### src/rtl/trap_ctrl_unit_pkg.sv
// Shared constants and types for the trap control unit: CSR map, FSM encoding,
// and the exception capture payload handed from the FSM to the CSR file.
package trap_ctrl_unit_pkg;

    localparam int unsigned XLEN     = 32;
    localparam int unsigned CSR_AW   = 12;
    localparam int unsigned STATE_W  = 2;
    localparam int unsigned MPP_BIT  = 11;

    localparam logic [CSR_AW-1:0] CSR_MSTATUS = 12'h300;
    localparam logic [CSR_AW-1:0] CSR_MTVEC   = 12'h305;
    localparam logic [CSR_AW-1:0] CSR_MEPC    = 12'h341;
    localparam logic [CSR_AW-1:0] CSR_MCAUSE  = 12'h342;
    localparam logic [CSR_AW-1:0] CSR_MTVAL   = 12'h343;

    localparam logic [STATE_W-1:0] IDLE     = 2'd0;
    localparam logic [STATE_W-1:0] WAIT_REC = 2'd1;
    localparam logic [STATE_W-1:0] REDIRECT = 2'd2;

    typedef struct packed {
        logic [XLEN-1:0] mepc;
        logic [XLEN-1:0] mcause;
        logic [XLEN-1:0] mtval;
    } trap_capture_t;

endpackage

### src/rtl/trap_csr_regs.sv
// Machine trap CSR storage with combinational read mux, decode-side write port
// and an FSM-driven capture port for exception entry and mret.
module trap_csr_regs
    import trap_ctrl_unit_pkg::*;
#(
    parameter logic [31:0] RESET_MTVEC = 32'h0000_2000
) (
    input  logic                clk,
    input  logic                rsn,
    input  logic                we,
    input  logic [CSR_AW-1:0]   addr,
    input  logic [XLEN-1:0]     wdata,
    input  logic                cap_en,
    input  trap_capture_t       cap,
    input  logic                cap_prev_priv,
    input  logic                mret_en,
    output logic [XLEN-1:0]     rdata,
    output logic [XLEN-1:0]     mtvec,
    output logic [XLEN-1:0]     mepc,
    output logic                prev_priv
);

    logic [XLEN-1:0] mcause;
    logic [XLEN-1:0] mtval;

    // Read mux reflects register contents, so a same-cycle write reads old data.
    always_comb begin
        rdata = '0;
        case (addr)
            CSR_MSTATUS: rdata[MPP_BIT] = prev_priv;
            CSR_MTVEC:   rdata = mtvec;
            CSR_MEPC:    rdata = mepc;
            CSR_MCAUSE:  rdata = mcause;
            CSR_MTVAL:   rdata = mtval;
            default:     rdata = '0;
        endcase
    end

    // Capture and write never coincide (FSM gates writes); mret owns MPP over a write.
    always_ff @(posedge clk or negedge rsn) begin
        if (!rsn) begin
            mtvec     <= RESET_MTVEC;
            mepc      <= '0;
            mcause    <= '0;
            mtval     <= '0;
            prev_priv <= 1'b0;
        end else if (cap_en) begin
            mepc      <= cap.mepc;
            mcause    <= cap.mcause;
            mtval     <= cap.mtval;
            prev_priv <= cap_prev_priv;
        end else begin
            if (we) begin
                case (addr)
                    CSR_MSTATUS: prev_priv <= wdata[MPP_BIT];
                    CSR_MTVEC:   mtvec     <= {wdata[XLEN-1:2], 2'b00};
                    CSR_MEPC:    mepc      <= wdata;
                    CSR_MCAUSE:  mcause    <= wdata;
                    CSR_MTVAL:   mtval     <= wdata;
                    default:     ;
                endcase
            end
            if (mret_en) begin
                prev_priv <= 1'b0;
            end
        end
    end

endmodule

### src/rtl/trap_ctrl_unit.sv
// Precise-exception sequencer: flush on kill, hold decode during history-file
// rollback, capture trap CSRs, redirect fetch to mtvec; also handles mret.
module trap_ctrl_unit
    import trap_ctrl_unit_pkg::*;
#(
    parameter logic [31:0] RESET_MTVEC = 32'h0000_2000,
    parameter int unsigned REC_TIMEOUT = 64,
    parameter int unsigned CNT_W       = 7
) (
    input  logic                clk_i,
    input  logic                rsn_i,
    input  logic                hf_kill_instr_i,
    input  logic [XLEN-1:0]     hf_kill_pc_i,
    input  logic                hf_exc_occured_i,
    input  logic [XLEN-1:0]     hf_exc_mtval_i,
    input  logic [XLEN-1:0]     hf_exc_mepc_i,
    input  logic [XLEN-1:0]     hf_exc_mcause_i,
    input  logic                dec_mret_i,
    input  logic                dec_csr_we_i,
    input  logic [CSR_AW-1:0]   dec_csr_addr_i,
    input  logic [XLEN-1:0]     dec_csr_wdata_i,
    output logic [XLEN-1:0]     dec_csr_rdata_o,
    output logic                stall_decode_o,
    output logic                flush_pipe_o,
    output logic                redirect_val_o,
    output logic [XLEN-1:0]     redirect_pc_o,
    output logic                priv_o,
    output logic                timeout_err_o
);

    logic [STATE_W-1:0] state, state_next;
    logic [CNT_W-1:0]   cnt, cnt_next;
    logic               priv_next;
    logic               timeout_next;
    logic               flush_next;
    logic               stall_next;
    logic               redirect_val_next;
    logic [XLEN-1:0]    redirect_pc_next;

    logic               cap_en;
    logic               mret_en;
    logic               csr_we;
    trap_capture_t      cap;
    logic [XLEN-1:0]    mtvec;
    logic [XLEN-1:0]    mepc;
    logic               prev_priv;

    // The faulting PC arrives on the exception bus; the kill PC is informational only.
    logic unused_kill_pc;
    assign unused_kill_pc = ^hf_kill_pc_i;

    assign cap = '{mepc: hf_exc_mepc_i, mcause: hf_exc_mcause_i, mtval: hf_exc_mtval_i};

    trap_csr_regs #(
        .RESET_MTVEC (RESET_MTVEC)
    ) u_csr (
        .clk           (clk_i),
        .rsn           (rsn_i),
        .we            (csr_we),
        .addr          (dec_csr_addr_i),
        .wdata         (dec_csr_wdata_i),
        .cap_en        (cap_en),
        .cap           (cap),
        .cap_prev_priv (priv_o),
        .mret_en       (mret_en),
        .rdata         (dec_csr_rdata_o),
        .mtvec         (mtvec),
        .mepc          (mepc),
        .prev_priv     (prev_priv)
    );

    // Next-state and next-output logic; priority exc > kill > mret > CSR write.
    always_comb begin
        state_next        = state;
        cnt_next          = cnt;
        priv_next         = priv_o;
        timeout_next      = timeout_err_o;
        flush_next        = 1'b0;
        stall_next        = 1'b0;
        redirect_val_next = 1'b0;
        redirect_pc_next  = redirect_pc_o;
        cap_en            = 1'b0;
        mret_en           = 1'b0;
        csr_we            = 1'b0;

        case (state)
            IDLE: begin
                if (hf_exc_occured_i) begin
                    cap_en            = 1'b1;
                    priv_next         = 1'b1;
                    flush_next        = 1'b1;
                    stall_next        = 1'b1;
                    redirect_val_next = 1'b1;
                    redirect_pc_next  = mtvec;
                    state_next        = REDIRECT;
                end else if (hf_kill_instr_i) begin
                    flush_next = 1'b1;
                    stall_next = 1'b1;
                    cnt_next   = '0;
                    state_next = WAIT_REC;
                end else begin
                    csr_we = dec_csr_we_i;
                    if (dec_mret_i && priv_o) begin
                        mret_en           = 1'b1;
                        priv_next         = prev_priv;
                        redirect_val_next = 1'b1;
                        redirect_pc_next  = mepc;
                    end
                end
            end

            WAIT_REC: begin
                stall_next = 1'b1;
                cnt_next   = cnt + CNT_W'(1);
                if (hf_exc_occured_i) begin
                    cap_en            = 1'b1;
                    priv_next         = 1'b1;
                    redirect_val_next = 1'b1;
                    redirect_pc_next  = mtvec;
                    state_next        = REDIRECT;
                end else if (cnt == CNT_W'(REC_TIMEOUT - 1)) begin
                    timeout_next = 1'b1;
                    stall_next   = 1'b0;
                    state_next   = IDLE;
                end
            end

            REDIRECT: begin
                state_next = IDLE;
            end

            default: begin
                state_next = IDLE;
            end
        endcase
    end

    always_ff @(posedge clk_i or negedge rsn_i) begin
        if (!rsn_i) begin
            state          <= IDLE;
            cnt            <= '0;
            priv_o         <= 1'b1;
            timeout_err_o  <= 1'b0;
            flush_pipe_o   <= 1'b0;
            stall_decode_o <= 1'b0;
            redirect_val_o <= 1'b0;
            redirect_pc_o  <= '0;
        end else begin
            state          <= state_next;
            cnt            <= cnt_next;
            priv_o         <= priv_next;
            timeout_err_o  <= timeout_next;
            flush_pipe_o   <= flush_next;
            stall_decode_o <= stall_next;
            redirect_val_o <= redirect_val_next;
            redirect_pc_o  <= redirect_pc_next;
        end
    end

endmodule

### config.mk
export PLATFORM = asap7
export DESIGN_NAME = trap_ctrl_unit
export DESIGN_NICKNAME = d
export VERILOG_FILES = /design/src/rtl/trap_ctrl_unit_pkg.sv /design/src/rtl/trap_csr_regs.sv /design/src/rtl/trap_ctrl_unit.sv
export SDC_FILE = /design/constraint.sdc
export NUM_CORES = 1
export LEC_CHECK = 0
export BUFFER_PORTS_ARGS = -buffer_cell BUFx2_ASAP7_75t_R
export CORE_MARGIN = 2
export CORE_UTILIZATION = 50
export CORNER = BC
export DETAILED_ROUTE_END_ITERATION = 16
export GPL_ROUTABILITY_DRIVEN = 1
export PLACE_DENSITY_LB_ADDON = 0.08
export SLEW_MARGIN = 20
export SYNTH_ARGS = -nofsm -noshare
export SYNTH_HDL_FRONTEND = slang
export SYNTH_SLANG_ARGS = --single-unit
### constraint.sdc
# times in ps, capacitances in fF
create_clock -name clk_i -period 320 [get_ports clk_i]
set_clock_uncertainty 5 [all_clocks]
set_input_delay 80 -clock clk_i [delete_from_list [all_inputs] [get_ports clk_i]]
set_output_delay 80 -clock clk_i [all_outputs]
set_load 2 [all_outputs]
# Word level (Yosys, flattened, before mapping)
# Index checks and enable logic that the tools add are counted.
[word_totals]
reg_bits = 173
output_inout_bits = 69
wordCells = 100
[op_classes]
add_sub_neg = 1
n_eq_ne = 14
n_mux = 51
n_bitwise = 2
n_reduce_logical = 19
[ops]
columns = ["cell", "count"]
rows = [
  ["32-bit 2-to-1 mux", 13],
  ["20-bit one-hot mux with 4 select lines", 1],
  ["32-bit one-hot mux with 2 select lines", 1],
  ["12-bit by 10-bit equality test with 1-bit output, second input constant", 5],
  ["11-bit one-hot mux with 4 select lines", 1],
  ["1-bit 2-to-1 mux", 23],
  ["7-bit 2-to-1 mux", 2],
  ["7-bit one-hot mux with 2 select lines", 1],
  ["3-bit inequality test, second input constant", 4],
  ["2-bit AND reduction", 5],
  ["2-bit nonzero test", 5],
  ["3-bit AND reduction", 3],
  ["2-bit 2-to-1 mux", 4],
  ["7-bit by 1-bit adder with 7-bit output, second input constant", 1],
  ["7-bit by 6-bit equality test with 1-bit output, second input constant", 1],
  ["2-bit inequality test, second input constant", 3],
  ["1-bit one-hot mux with 2 select lines", 3],
  ["3-bit nonzero test", 2],
  ["1-bit one-hot mux with 5 select lines", 1],
  ["2-bit one-hot mux with 2 select lines", 1],
  ["4-bit AND reduction", 1],
  ["2-bit by 1-bit equality test with 1-bit output, second input constant", 1],
  ["2-bit logical NOT", 1],
  ["1-bit inverter", 2],
  ["2 further kinds", 2],
]

# Depth between registers and ports, before layout
# Gate-level depths: netlist of run 1.
[depth]
word_depth = 7
depth_mapped = 8
mapped_depth_nobuf = 6

# Modules after synthesis
# A second synthesis of run 1 with hierarchy kept.
[unflattened]
hier_cells = 1100
hier_area_um2 = 148.045
[modules_own_cells]
columns = ["mod", "n_inst", "cells_each", "area_per_inst_um2", "seq_area_each_um2"]
rows = [
  ["trap_csr_regs", 1, 817, 110.983, 48.143],
  ["trap_ctrl_unit", 1, 283, 37.062, 17.438],
]

# Least setup slack after synthesis of run 1
# OpenSTA, ideal clock, no wires.
[synth_timing]
kind = "in2out"
from = "input dec_csr_addr_i[11]"
to = "output dec_csr_rdata_o[13]"
t_arrival_ps = 240.0
path_slack_ps = -5.0
cell_stages = 8
path_cell_list = "OR2x2 > OR5x1 > BUFx3 > BUFx4f > OR2x2 > BUFx3 > BUFx4f > OAI21x1"
[synth_between]
elab_chain_len = 2
elab_cells_between_ends = 5
cone_classes = "eq/ne: 4; mux: 1"
[synth_rtl]
columns = ["element", "line_no", "rtl"]
rows = [
  ["from (decl)", "trap_ctrl_unit.sv:20", "input logic [CSR_AW-1:0] dec_csr_addr_i,"],
  ["12-bit by 10-bit equality test with 1-bit output", "trap_csr_regs.sv:29", "case (addr)"],
  ["20-bit one-hot mux with 4 select lines (*)", "trap_csr_regs.sv:29", ""],
  ["to (decl)", "trap_ctrl_unit.sv:22", "output logic [XLEN-1:0] dec_csr_rdata_o,"],
]
# Every way passes the cells marked *; elsewhere a longest branch is shown, timed or not.

# Worst setup path after layout of run 1
[layout_timing]
from = "input dec_csr_addr_i[5]"
to = "output dec_csr_rdata_o[11]"
[layout_between]
elab_chain_len = 2
elab_cells_between_ends = 6
cone_classes = "eq/ne: 5; mux: 1"
[layout_rtl]
columns = ["element", "line_no"]
rows = [
  ["12-bit by 10-bit equality test with 1-bit output", "trap_csr_regs.sv:29"],
  ["1-bit one-hot mux with 5 select lines (*)", "trap_csr_regs.sv:29"],
]
# Marks and branches as above.

==> summary by stage, run 1 <==
Die
The floorplan die width is 20.8 microns. The floorplan has 61 rows. From bottom edge to top edge, the die measures 20.8 microns. The core area is 276 sq um.

During I/O placement, the number of pins put on the boundary was 247. The effective utilization at floorplan is 0.513. The die covers 433 sq um.

Logic synthesis
The most common cell in the netlist is DFFASRHQNx1_ASAP7_75t_R. The mean instance size in the synthesized netlist is 0.143 sq um. The warning count from the yosys run is 1. The number of different library cells used by synthesis comes to 32.

The cell type with the largest total area after synthesis is DFFASRHQNx1_ASAP7_75t_R. The async set-or-reset flop fraction in the synthesized netlist is 1.00. The mapped netlist covers 141 sq um. The share of synthesized area in the top cell type comes to 0.464. The leading register cell type out of synthesis is DFFASRHQNx1_ASAP7_75t_R.

Ranked by instance count, the synthesized netlist is headed by 173 x DFFASRHQNx1_ASAP7_75t_R, 144 x INVx1_ASAP7_75t_R, 128 x OA21x2_ASAP7_75t_R, 75 x AO221x1_ASAP7_75t_R, 73 x AO21x1_ASAP7_75t_R. The portion of the post-synthesis area used by sequential elements is 0.464. The total of flip-flops plus latches after synthesis is 173. By area the synthesized netlist is led by DFFASRHQNx1_ASAP7_75t_R 46%, OA21x2_ASAP7_75t_R 9.2%, AO221x1_ASAP7_75t_R 7.7%.

Synthesis produced 989 cells.

Critical path
The endpoint of the most critical register-to-register path is u_csr.mcause[25]$_DFFE_PN0P_. The required time at the endpoint of the critical path is 235 ps. The cell class contributing the biggest share of worst-path delay is simple AND/OR/NAND/NOR gates.

The worst flop-to-flop path startpoint is state[1]$_DFFE_PN0P_. The worst register-to-register path has a depth of 4. The largest fanout on the critical path is 6. The critical path goes through BUFx6f > OR2x2 > OR5x1 > BUFx6f > OR3x2 > BUFx6f > OA222x2 > NAND2x1 > BUFx3. The cell that appears most often on the critical path is BUFx6f_ASAP7_75t_R.

The setup check on the worst reg-to-reg path leaves a slack of 42 ps. The slowest stage of the critical path belongs to the cell OR5x1_ASAP7_75t_R. The data arrival at the endpoint of the critical path is 265 ps. The worst stage delay on the critical path is 41 ps. The number of buffers and inverters on the critical path is 4. The category of the most critical setup path is in -> out. STA classifies the critical path endpoint as an output port.

The kind of start point of the critical path is an input pin.

STA
The max-slew violation total from the final report is 0. The worst pin sits at a relative slew slack of 0.262. Setup repair after global routing could not meet its margin everywhere.

Summed over all failing endpoints, the final setup total negative slack is -821 ps. The part of the cycle the worst path needs is 1.10. The transition at the pin with the smallest max-transition slack is 236 ps. The timing-limited maximum frequency is 2850 MHz. The post-route worst setup slack is -30.4 ps.

The final hold violation count is 0. The routed design could run at a clock period as short as 350 ps. The final setup violation count is 32.

GRT
The M2 capacity usage during global routing is 0.258. Across every metal layer, demand over resource in global routing totals 0.111. The total congestion overflow is 0. Entering global routing, the biggest net connects 84 pins. The M3 track demand over resource in global routing is 0.214. The first global-routing pass estimated 6040 microns of wire. The number of global-route vias before repair is 10462. The layer with the highest usage after global routing is M2.

For this run, global-route usage on M4 was measured as 0.0415.

Clocking
The clock transition at the registers of the reported paths is 14 ps. The tree built by TritonCTS fans out to 173 sinks. Hold repair after CTS inserted 0 buffers. In this run the clock root is driven by a BUFx4_ASAP7_75t_R. At the later pin of the worst-skew pair, clock insertion delay measures 66 ps. The deepest clock path buffer count is 2. TritonCTS built the clock tree. The number of clock buffers added by TritonCTS is 17.

The H-tree was split into 4 levels.

Routing
In the routed design, unresolved DRC markers number 0. The antenna violation net count after detailed routing is 0. The starting DRC count in detailed routing is 407.

The iteration count of the initial detailed-routing pass is 6. The routed wirelength normalized by instance count is 2.70 microns. The final route contains 11721 vias. Dividing the detail-routed via count by the number of cells gives 7.62. The final layout contains routed wiring with a total length of 4150 microns.

Power and ir drop
The static power due to leakage is 97.4 nW. After layout, the design draws a total of 2.07 mW. The worst vdd rail ir drop is 3.93 mV. The power density over the cells is 11600 mW/mm^2.

Outcome
The checks that failed: setup timing. The run finished, with violations left.

Place
In this run the tool buffered the top-level ports with 214 buffer cells. The final RePlAce weighted congestion is 0.580. The setup slack at placement is -37.3 ps. Summed over all nets, the half-perimeter wirelength after detailed placement is 2890 microns.

Final layout
The share of final-layout standard cells stronger than drive strength 1 is 0.404. The number of antenna diodes in the final layout is 0. The count of nets after finishing is 1582. The area added between synthesis and finish is 25.8%.

Job
Across the run, the number of max-cap violations was 0.

Worst hold path
The type of the worst min-delay path is in -> async.
[cell type report]
class	instances	area, sq um
inverter	144	6.33
timing repair buffer	304	25.4
tap	122	3.56
tie	173	7.57
sequential	173	65.6
clock inverter	12	2.06
clock buffer	20	3.75
fill	1523	97.9
multi-input combinational	591	63.6
[stage by stage]
stage	instances	cell area, sq um	util	hold slack (ps)
6_report	1539	178	0.645	13.9
5_1_grt	1539	178	0.645	13.9
4_1_cts	1529	177	0.641	16.3
3_5_place_dp	1493	170	0.616	32.7
3_3_place_gp	1493	170	0.616	32.5
2_1_floorplan	1161	149	-	30.9
[state kept, by name (all words and copies together) (netlist names)]
register         cells
redirect_pc_o       32
u_csr.mcause        32
u_csr.mepc          32
u_csr.mtval         32
u_csr.mtvec         30
cnt                  7
state                2
flush_pipe_o         1
priv_o               1
redirect_val_o       1
stall_decode_o       1
timeout_err_o        1
u_csr.prev_priv      1
[worst max path at each step]
stage / startpoint / to / slack [ps] / cells after the start
floorplan: dec_csr_addr_i[11] / dec_csr_rdata_o[13] / 0.6 / 8
global placement: dec_csr_addr_i[11] / dec_csr_rdata_o[30] / -37 / 9
detailed placement: dec_csr_addr_i[11] / dec_csr_rdata_o[30] / -37 / 9
CTS: dec_csr_addr_i[5] / dec_csr_rdata_o[15] / -28 / 9
global route: dec_csr_addr_i[5] / dec_csr_rdata_o[18] / -34 / 9
finish: dec_csr_addr_i[5] / dec_csr_rdata_o[11] / -30 / 9
[timing repair]
item,CTS,global route
gates resized for setup,37,6
cloned,2,5
pin swaps,15,0
setup buffers,2,5
setup endpoints to repair,32,32
[logic make-up (layout without fill, tap and decap cells)]
family,Yosys count,after routing,synth area share
AO/OA/AOI/OAI,371,371,0.307
buffers and inverters,225,480,0.0891
flip-flops,173,173,0.464
other,1,173,0.000309
AND/OR/NAND/NOR,219,220,0.140
[cell usage in the layout, fill, tap and decap left out, types with 6 or more instances in the layout]
| cell | instances |
|---|---|
| OR2x2_ASAP7_75t_R | 6 |
| TIEHIx1_ASAP7_75t_R | 173 |
| NAND2x1_ASAP7_75t_R | 66 |
| OR3x1_ASAP7_75t_R | 19 |
| OA222x2_ASAP7_75t_R | 13 |
| BUFx10_ASAP7_75t_R | 16 |
| AND2x2_ASAP7_75t_R | 37 |
| AO22x1_ASAP7_75t_R | 12 |
| OR4x1_ASAP7_75t_R | 10 |
| AO221x1_ASAP7_75t_R | 75 |
| BUFx3_ASAP7_75t_R | 81 |
| INVx1_ASAP7_75t_R | 142 |
| BUFx6f_ASAP7_75t_R | 28 |
| NOR2x1_ASAP7_75t_R | 32 |
| OA21x2_ASAP7_75t_R | 128 |
| AND3x1_ASAP7_75t_R | 34 |
| DFFASRHQNx1_ASAP7_75t_R | 173 |
| AO21x1_ASAP7_75t_R | 72 |
| OA22x2_ASAP7_75t_R | 32 |
| BUFx2_ASAP7_75t_R | 196 |
| OAI21x1_ASAP7_75t_R | 22 |
| OA211x2_ASAP7_75t_R | 9 |
[per-layer routing]
layer / wire [microns] / part of all wire
M4: 687 / 0.17
M7: 0 / 0
M5: 178 / 0.043
M2: 1350 / 0.32
M6: 1 / 0.00024
M3: 1940 / 0.47
[power breakdown]
group          switching [mW]  leakage, nW  total [mW]  internal [mW]
clock                   0.352         4.49       0.706          0.353
combinational           0.233         71.6       0.476          0.243
sequential             0.0602         21.2       0.886          0.826
Note: power is estimated with default switching activity, not from simulation.
==> run 2, diff against run 1 <==
--- a/config.mk
+++ b/config.mk
@@ -12,6 +12,7 @@
 export DETAILED_ROUTE_END_ITERATION = 16
 export GPL_ROUTABILITY_DRIVEN = 1
 export PLACE_DENSITY_LB_ADDON = 0.08
+export SKIP_CTS_REPAIR_TIMING = 1
 export SLEW_MARGIN = 20
 export SYNTH_ARGS = -nofsm -noshare
 export SYNTH_HDL_FRONTEND = slang
==> summary by stage, run 2 (synthesis results as in run 1) <==
Outcome
The flow ran to the end, but the final reports show violations. The checks that failed: setup timing.

Clocking
The clock tree root buffer cell is BUFx4_ASAP7_75t_R. The latest clock arrival within the worst-skew pair is 64 ps. The clock passes through at most 2 buffers. The CTS tree is built. Buffers inserted during clock tree synthesis total 17.

Counting every sink on the clock net gives 173. The clock transition at the registers of the reported paths is 13 ps. The H-tree was split into 4 levels.

Critical path
Walking the worst path, the cells encountered are BUFx6f > OR2x2 > OR5x1 > BUFx2 > BUFx3 > OR3x1 > OA211x2 > OAI21x1 > BUFx2. The largest fanout on the critical path is 8. For this design, the slowest cell found on the critical path is OR5x1_ASAP7_75t_R. Together, buffers and inverters on the worst path number 4.

Data on the critical path is required at its endpoint by 235 ps. For this run, the slowest stage of the critical path takes 41 ps. The cell class contributing the biggest share of worst-path delay is simple AND/OR/NAND/NOR gates.

For the worst setup path, the data arrival time is 266 ps. The type of destination of the critical path is an output port. The category of the most critical setup path is in -> out. STA classifies the critical path startpoint as an input pin. Counting stages on the worst path, the most repeated cell is BUFx2_ASAP7_75t_R.

GRT
Entering global routing, the biggest net connects 84 pins. Across every metal layer, demand over resource in global routing totals 0.110. The first-pass GRT wire length is 6010 microns. The total congestion overflow is 0. The number of global-route vias before repair is 10408.

Final layout
The area added between synthesis and finish is 25.6%. The fill cell total of the finished layout is 1517. The commonest non-fill, non-tap cell in the layout is BUFx2_ASAP7_75t_R. The library cells used most frequently in the layout, excluding fill and tap cells, are 200 x BUFx2_ASAP7_75t_R, 173 x DFFASRHQNx1_ASAP7_75t_R, 173 x TIEHIx1_ASAP7_75t_R. In the final layout, the share of cells above drive strength 1 is 0.402. The final standard cell count with taps included and fillers excluded is 1539. The area of combinational cells with multiple inputs is 63.4 sq um.

The count of nets after finishing is 1582. Across the whole layout, storage elements account for 65.6 sq um. The count of antenna diodes in the layout is 0.

Place
The number of buffers added on ports is 214. The final RePlAce weighted congestion is 0.580. The setup slack at placement is -37.3 ps. Once detailed placement completed, the half-perimeter wirelength came to 2890 microns. The placed instance count is 1493.

Routing
The iteration count of the initial detailed-routing pass is 4. The routed wire length on M4 is 674 microns. Detailed routing inserted a total of 11815 vias. The first routing iteration left 412 violations.

The final routed DRC violation total is 0. The routed wirelength normalized by instance count is 2.69 microns. The antenna violation net count after detailed routing is 0.

After detailed routing, the wire length on M2 is 1360 microns. The total length of routed wires is 4140 microns. The wire length on M3 is 1930 microns. In the routed layout, each cell is associated on average with a via count of 7.68.

Power and ir drop
Summed over all cells, the static leakage comes to 97.0 nW. The power density over the cells is 11600 mW/mm^2. IR analysis of the VDD net gives a maximum drop of 4.00 mV. After layout, the design draws a total of 2.07 mW.

STA
Subtracting the final worst setup slack from the clock period gives 351 ps. The max-slew violation total from the final report is 0. In the finished design, the share of the clock period the worst path needs comes to 1.10.

Setup violations remaining at the end of the flow were counted as 32. The timing-limited maximum frequency is 2850 MHz. The worst pin sits at a relative slew slack of 0.550.

The post-route worst setup slack is -30.9 ps. The transition at the pin with the smallest max-transition slack is 144 ps. Setup repair after global routing could not meet its margin everywhere.

The final hold violation count is 0.

Die
The count of boundary I/O pins is 247. The effective utilization at floorplan is 0.513. The floorplan step set the die height to 20.8 microns. The core area is 276 sq um.

Row generation in the floorplan step produced 61 rows. The die covers 433 sq um. From left edge to right edge, the die measures 20.8 microns.

Worst hold path
The type of the worst min-delay path is in -> async.

Job
The tool flagged a number of max-cap violations equal to 0.
[run 2: cell type report]
class | instances | area share
Inverter | 144 | 0.0355
Clock buffer | 20 | 0.0211
Tie cell | 173 | 0.0426
Clock inverter | 12 | 0.0116
Tap cell | 122 | 0.0200
Sequential cell | 173 | 0.369
Timing Repair Buffer | 304 | 0.143
Multi-Input combinational cell | 591 | 0.357
[run 2: worst register-to-register path, stage delays in order, from the launching register on]
cell and delay, ps:
DFFASRHQNx1_ASAP7_75t_R 64, NAND2x1_ASAP7_75t_R 12, OR4x1_ASAP7_75t_R 43, OR4x2_ASAP7_75t_R 45, BUFx6f_ASAP7_75t_R 22, NAND2x1_ASAP7_75t_R 23
OA21x2_ASAP7_75t_R 17
[run 2: metal layers]
| metal | global-route usage | share of wire | vias to the layer above |
|---|---|---|---|
| M7 | 0 | 0 | - |
| M6 | 0 | 0 | 0 |
| M5 | 0.0311 | 0.045 | 2 |
| M4 | 0.0415 | 0.16 | 163 |
| M3 | 0.213 | 0.46 | 1143 |
| M2 | 0.257 | 0.33 | 6384 |
| M1 | - | - | 4123 |
[run 2: final timing paths]
path / cells past startpoint / startpoint / to / slack (ps)
worst max-delay path: 9 / dec_csr_addr_i[5] / dec_csr_rdata_o[13] / -31
max in group asynchronous: 2 / rsn_i / u_csr.mtvec[3]$_DFFE_PN0P_ / 204
worst min-delay path: 1 / rsn_i / u_csr.mtvec[12]$_DFFE_PN0P_ / 14
worst min register to register: 1 / timeout_err_o$_DFFE_PN0P_ / timeout_err_o$_DFFE_PN0P_ / 33
worst max register to register: 6 / state[1]$_DFFE_PN0P_ / u_csr.mtvec[19]$_DFFE_PN0P_ / 75
min in group clk_i: 2 / hf_exc_mtval_i[7] / u_csr.mtval[7]$_DFFE_PN0P_ / 21
[run 2: metrics by stage]
step	hold slack, ps	instance area [sq um]	utilization	TNS, ps
after floorplan	30.9	149	-	0
after global placement	32.5	170	0.616	-823
after detailed placement	32.7	170	0.616	-837
after CTS	16.3	176	0.637	-843
after global routing	13.9	178	0.644	-960
final	14.0	178	0.644	-841
[run 2: report_power, final]
group          leakage, nW  internal, mW  switching, mW
clock network         4.49         0.353          0.353
logic                 71.3         0.242          0.234
registers             21.2         0.826         0.0604
==> run 3, diff against run 2 <==
==> constraint.sdc (replaced) <==
# times in ps, capacitances in fF
create_clock -name clk_i -period 320 [get_ports clk_i]
set_clock_uncertainty 5 [all_clocks]
set_input_delay 32 -clock clk_i [delete_from_list [all_inputs] [get_ports clk_i]]
set_output_delay 32 -clock clk_i [all_outputs]
set_load 2 [all_outputs]
==> summary by stage, run 3 (synthesis results as in run 1) <==
Critical path
The path depth of the worst reg2reg path is 7. The signal on the critical path passes through BUFx2 > OR2x2 > OR5x1 > BUFx6f > NOR3x1 > AO221x1 > BUFx2. The worst stage delay on the critical path is 66 ps. In this run the worst path has a maximum fanout of 13. The kind of start point of the critical path is an input pin. The standard cell with the maximum stage delay on the critical path is OR5x1_ASAP7_75t_R. The startpoint of the most critical setup path is dec_csr_addr_i[11].

STA puts the critical path data required time at 283 ps. The worst setup path is captured at an output port. The endpoint of the most critical register-to-register path is u_csr.mtvec[19]$_DFFE_PN0P_. The critical path's most frequent cell is BUFx2_ASAP7_75t_R. The startpoint identified for the worst register-to-register timing path is state[1]$_DFFE_PN0P_. The setup slack of the worst register-to-register path is 48 ps. The data arrival at the endpoint of the critical path is 259 ps.

The category of the most critical setup path is in -> out.

Die
247 I/O pins were placed. The number of core rows is 61. For this configuration, the core starts out at a cell density of 0.513. The vertical extent of the die is 20.8 microns.

The floorplan step defined a core boundary enclosing 276 sq um. The floorplan die width is 20.8 microns. The die area is 433 sq um.

STA
Setup repair after global routing left no endpoint under its margin. The final hold violation count is 30. The worst hold slack is -22.2 ps. The transition at the pin with the smallest max-transition slack is 169 ps. Setup violations remaining at the end of the flow were counted as 0. After routing, the total negative slack on setup checks comes to 0 ps. In the finished design, the share of the clock period the worst path needs comes to 0.925.

Setup slack closes at 24.0 ps. The max-slew violation total from the final report is 0. For this run, the top clock speed supported by timing is 3380 MHz. The headroom to the max-slew limit is 0.473. Counting I/O delays and the setup requirement, the final critical path takes 296 ps.

Power and ir drop
The power density over the cells is 11300 mW/mm^2. The static power due to leakage is 101 nW. Across the VDD grid, the largest voltage drop is 4.17 mV.

GRT
In the global route stage, overall resource usage came out at 0.111. After global routing the overflow that remains totals 0. Entering global routing, the biggest net connects 66 pins. The number of global-route vias before repair is 10193. The first-pass GRT wire length is 5980 microns.

Worst hold path
The path with the worst hold slack has its endpoint at u_csr.mtvec[3]$_DFFE_PN0P_. Along the worst hold path, the cell count comes to 2. In this run the most critical hold path is launched from dec_csr_wdata_i[3]. The type of the worst min-delay path is in -> reg.

Routing
The first TritonRoute pass finished after 4 iterations. Dividing the detail-routed wire length by the instance count gives 2.42 microns. After detailed routing, the number of remaining DRC violations is 0.

In the detailed route, the total length drawn on M3 is 2070 microns. For this block, the via count after detailed routing is 12888. For this block, wires on M2 add up to 1340 microns. Summed over all layers, the routed wires come to 4300 microns. The mean number of vias per cell is 7.25. The starting DRC count in detailed routing is 483. The antenna violation net count after detailed routing is 0. The routed wire length on M4 is 695 microns.

Clocking
TritonCTS created 17 clock buffers. The clock drives 173 sinks. After clock tree synthesis, the clock-pin slew on the worst setup and hold paths is 15 ps. TritonCTS built the clock tree.

The deepest clock path buffer count is 2. The number of levels the H-tree was split into is 4. The root buffer cell chosen for the clock tree is BUFx4_ASAP7_75t_R.

The latest clock arrival within the worst-skew pair is 66 ps.

Place
Once detailed placement completed, the half-perimeter wirelength came to 2770 microns. The final RePlAce weighted congestion is 0.566. In this run the tool buffered the top-level ports with 214 buffer cells. The setup slack at placement is 25.5 ps.

In this run the cell area measured after placement is 165 sq um.

Final layout
The area growth from synthesis to layout is 36.2%. Once layout is done, the placed cells without fillers occupy 193 sq um. The repair_antennas step left the layout with diodes totalling 0. Of the cells placed in the final design, the portion with a size suffix greater than 1 is 0.489. The top cell types in the final layout, fill and taps aside, are 513 x BUFx2_ASAP7_75t_R, 173 x DFFASRHQNx1_ASAP7_75t_R, 173 x TIEHIx1_ASAP7_75t_R.

At the end of the flow, the number of nets in the layout was 1821. Leaving out fill and tap cells, the most frequent cell in the layout is BUFx2_ASAP7_75t_R.

Outcome
The flow ran to the end, but the final reports show violations. The final reports fail on hold timing.

Job
The number of max-capacitance violations reported is 0.
[run 3: changes by cell type in the layout (fill, tap and decap cells not counted), sizes merged]
cell and delta:
BUF +240, OR2 -1
[run 3: stage by stage]
step | total power, mW | std cells | hold slack [ps] | util
final | 2.17 | 1778 | -22.2 | 0.698
after global routing | 2.23 | 1778 | -24.9 | 0.698
after CTS | 2.06 | 1480 | -29.3 | 0.620
after detailed placement | 1.37 | 1448 | 33.3 | 0.599
after global placement | 1.36 | 1448 | 33.2 | 0.599
after floorplan | 1.24 | 1161 | 1.21 | -
[run 3: layer usage]
metal,global-route usage,vias to the layer above,share of wire
M2,0.246,6906,0.31
M6,0,0,0
M4,0.0457,172,0.16
M1,-,4600,-
M5,0.0381,0,0.043
M3,0.214,1210,0.48
M7,0,-,0
[run 3: layout make-up]
type                            instances  area, sq um
Inverter                              144         6.31
Tap cell                              122         3.56
Clock buffer                           20         3.69
Timing Repair Buffer                  544         40.5
Sequential cell                       173         65.6
Clock inverter                         12         2.06
Multi-Input combinational cell        590         63.2
Tie cell                              173         7.57
Fill cell                            1477         83.2
[run 3: power breakdown]
part	internal (mW)	leakage [nW]	switching [mW]
sequential	0.826	21.2	0.0608
clock	0.346	4.43	0.354
combinational	0.321	75.4	0.261
[run 3: critical path, delay by kind of cell]
| kind | cells | cell delay, ps |
|---|---|---|
| compound gates | 1 | 32 |
| simple gates | 3 | 128 |
| buf+inv | 3 | 56 |
[run 3: worst max path at each step]
stage,end,slack (ps),depth (start not counted)
finish,dec_csr_rdata_o[28],24,7
global route,dec_csr_rdata_o[20],17,7
CTS,dec_csr_rdata_o[19],25,7
detailed placement,dec_csr_rdata_o[19],25,7
global placement,dec_csr_rdata_o[19],25,7
floorplan,dec_csr_rdata_o[13],91,8
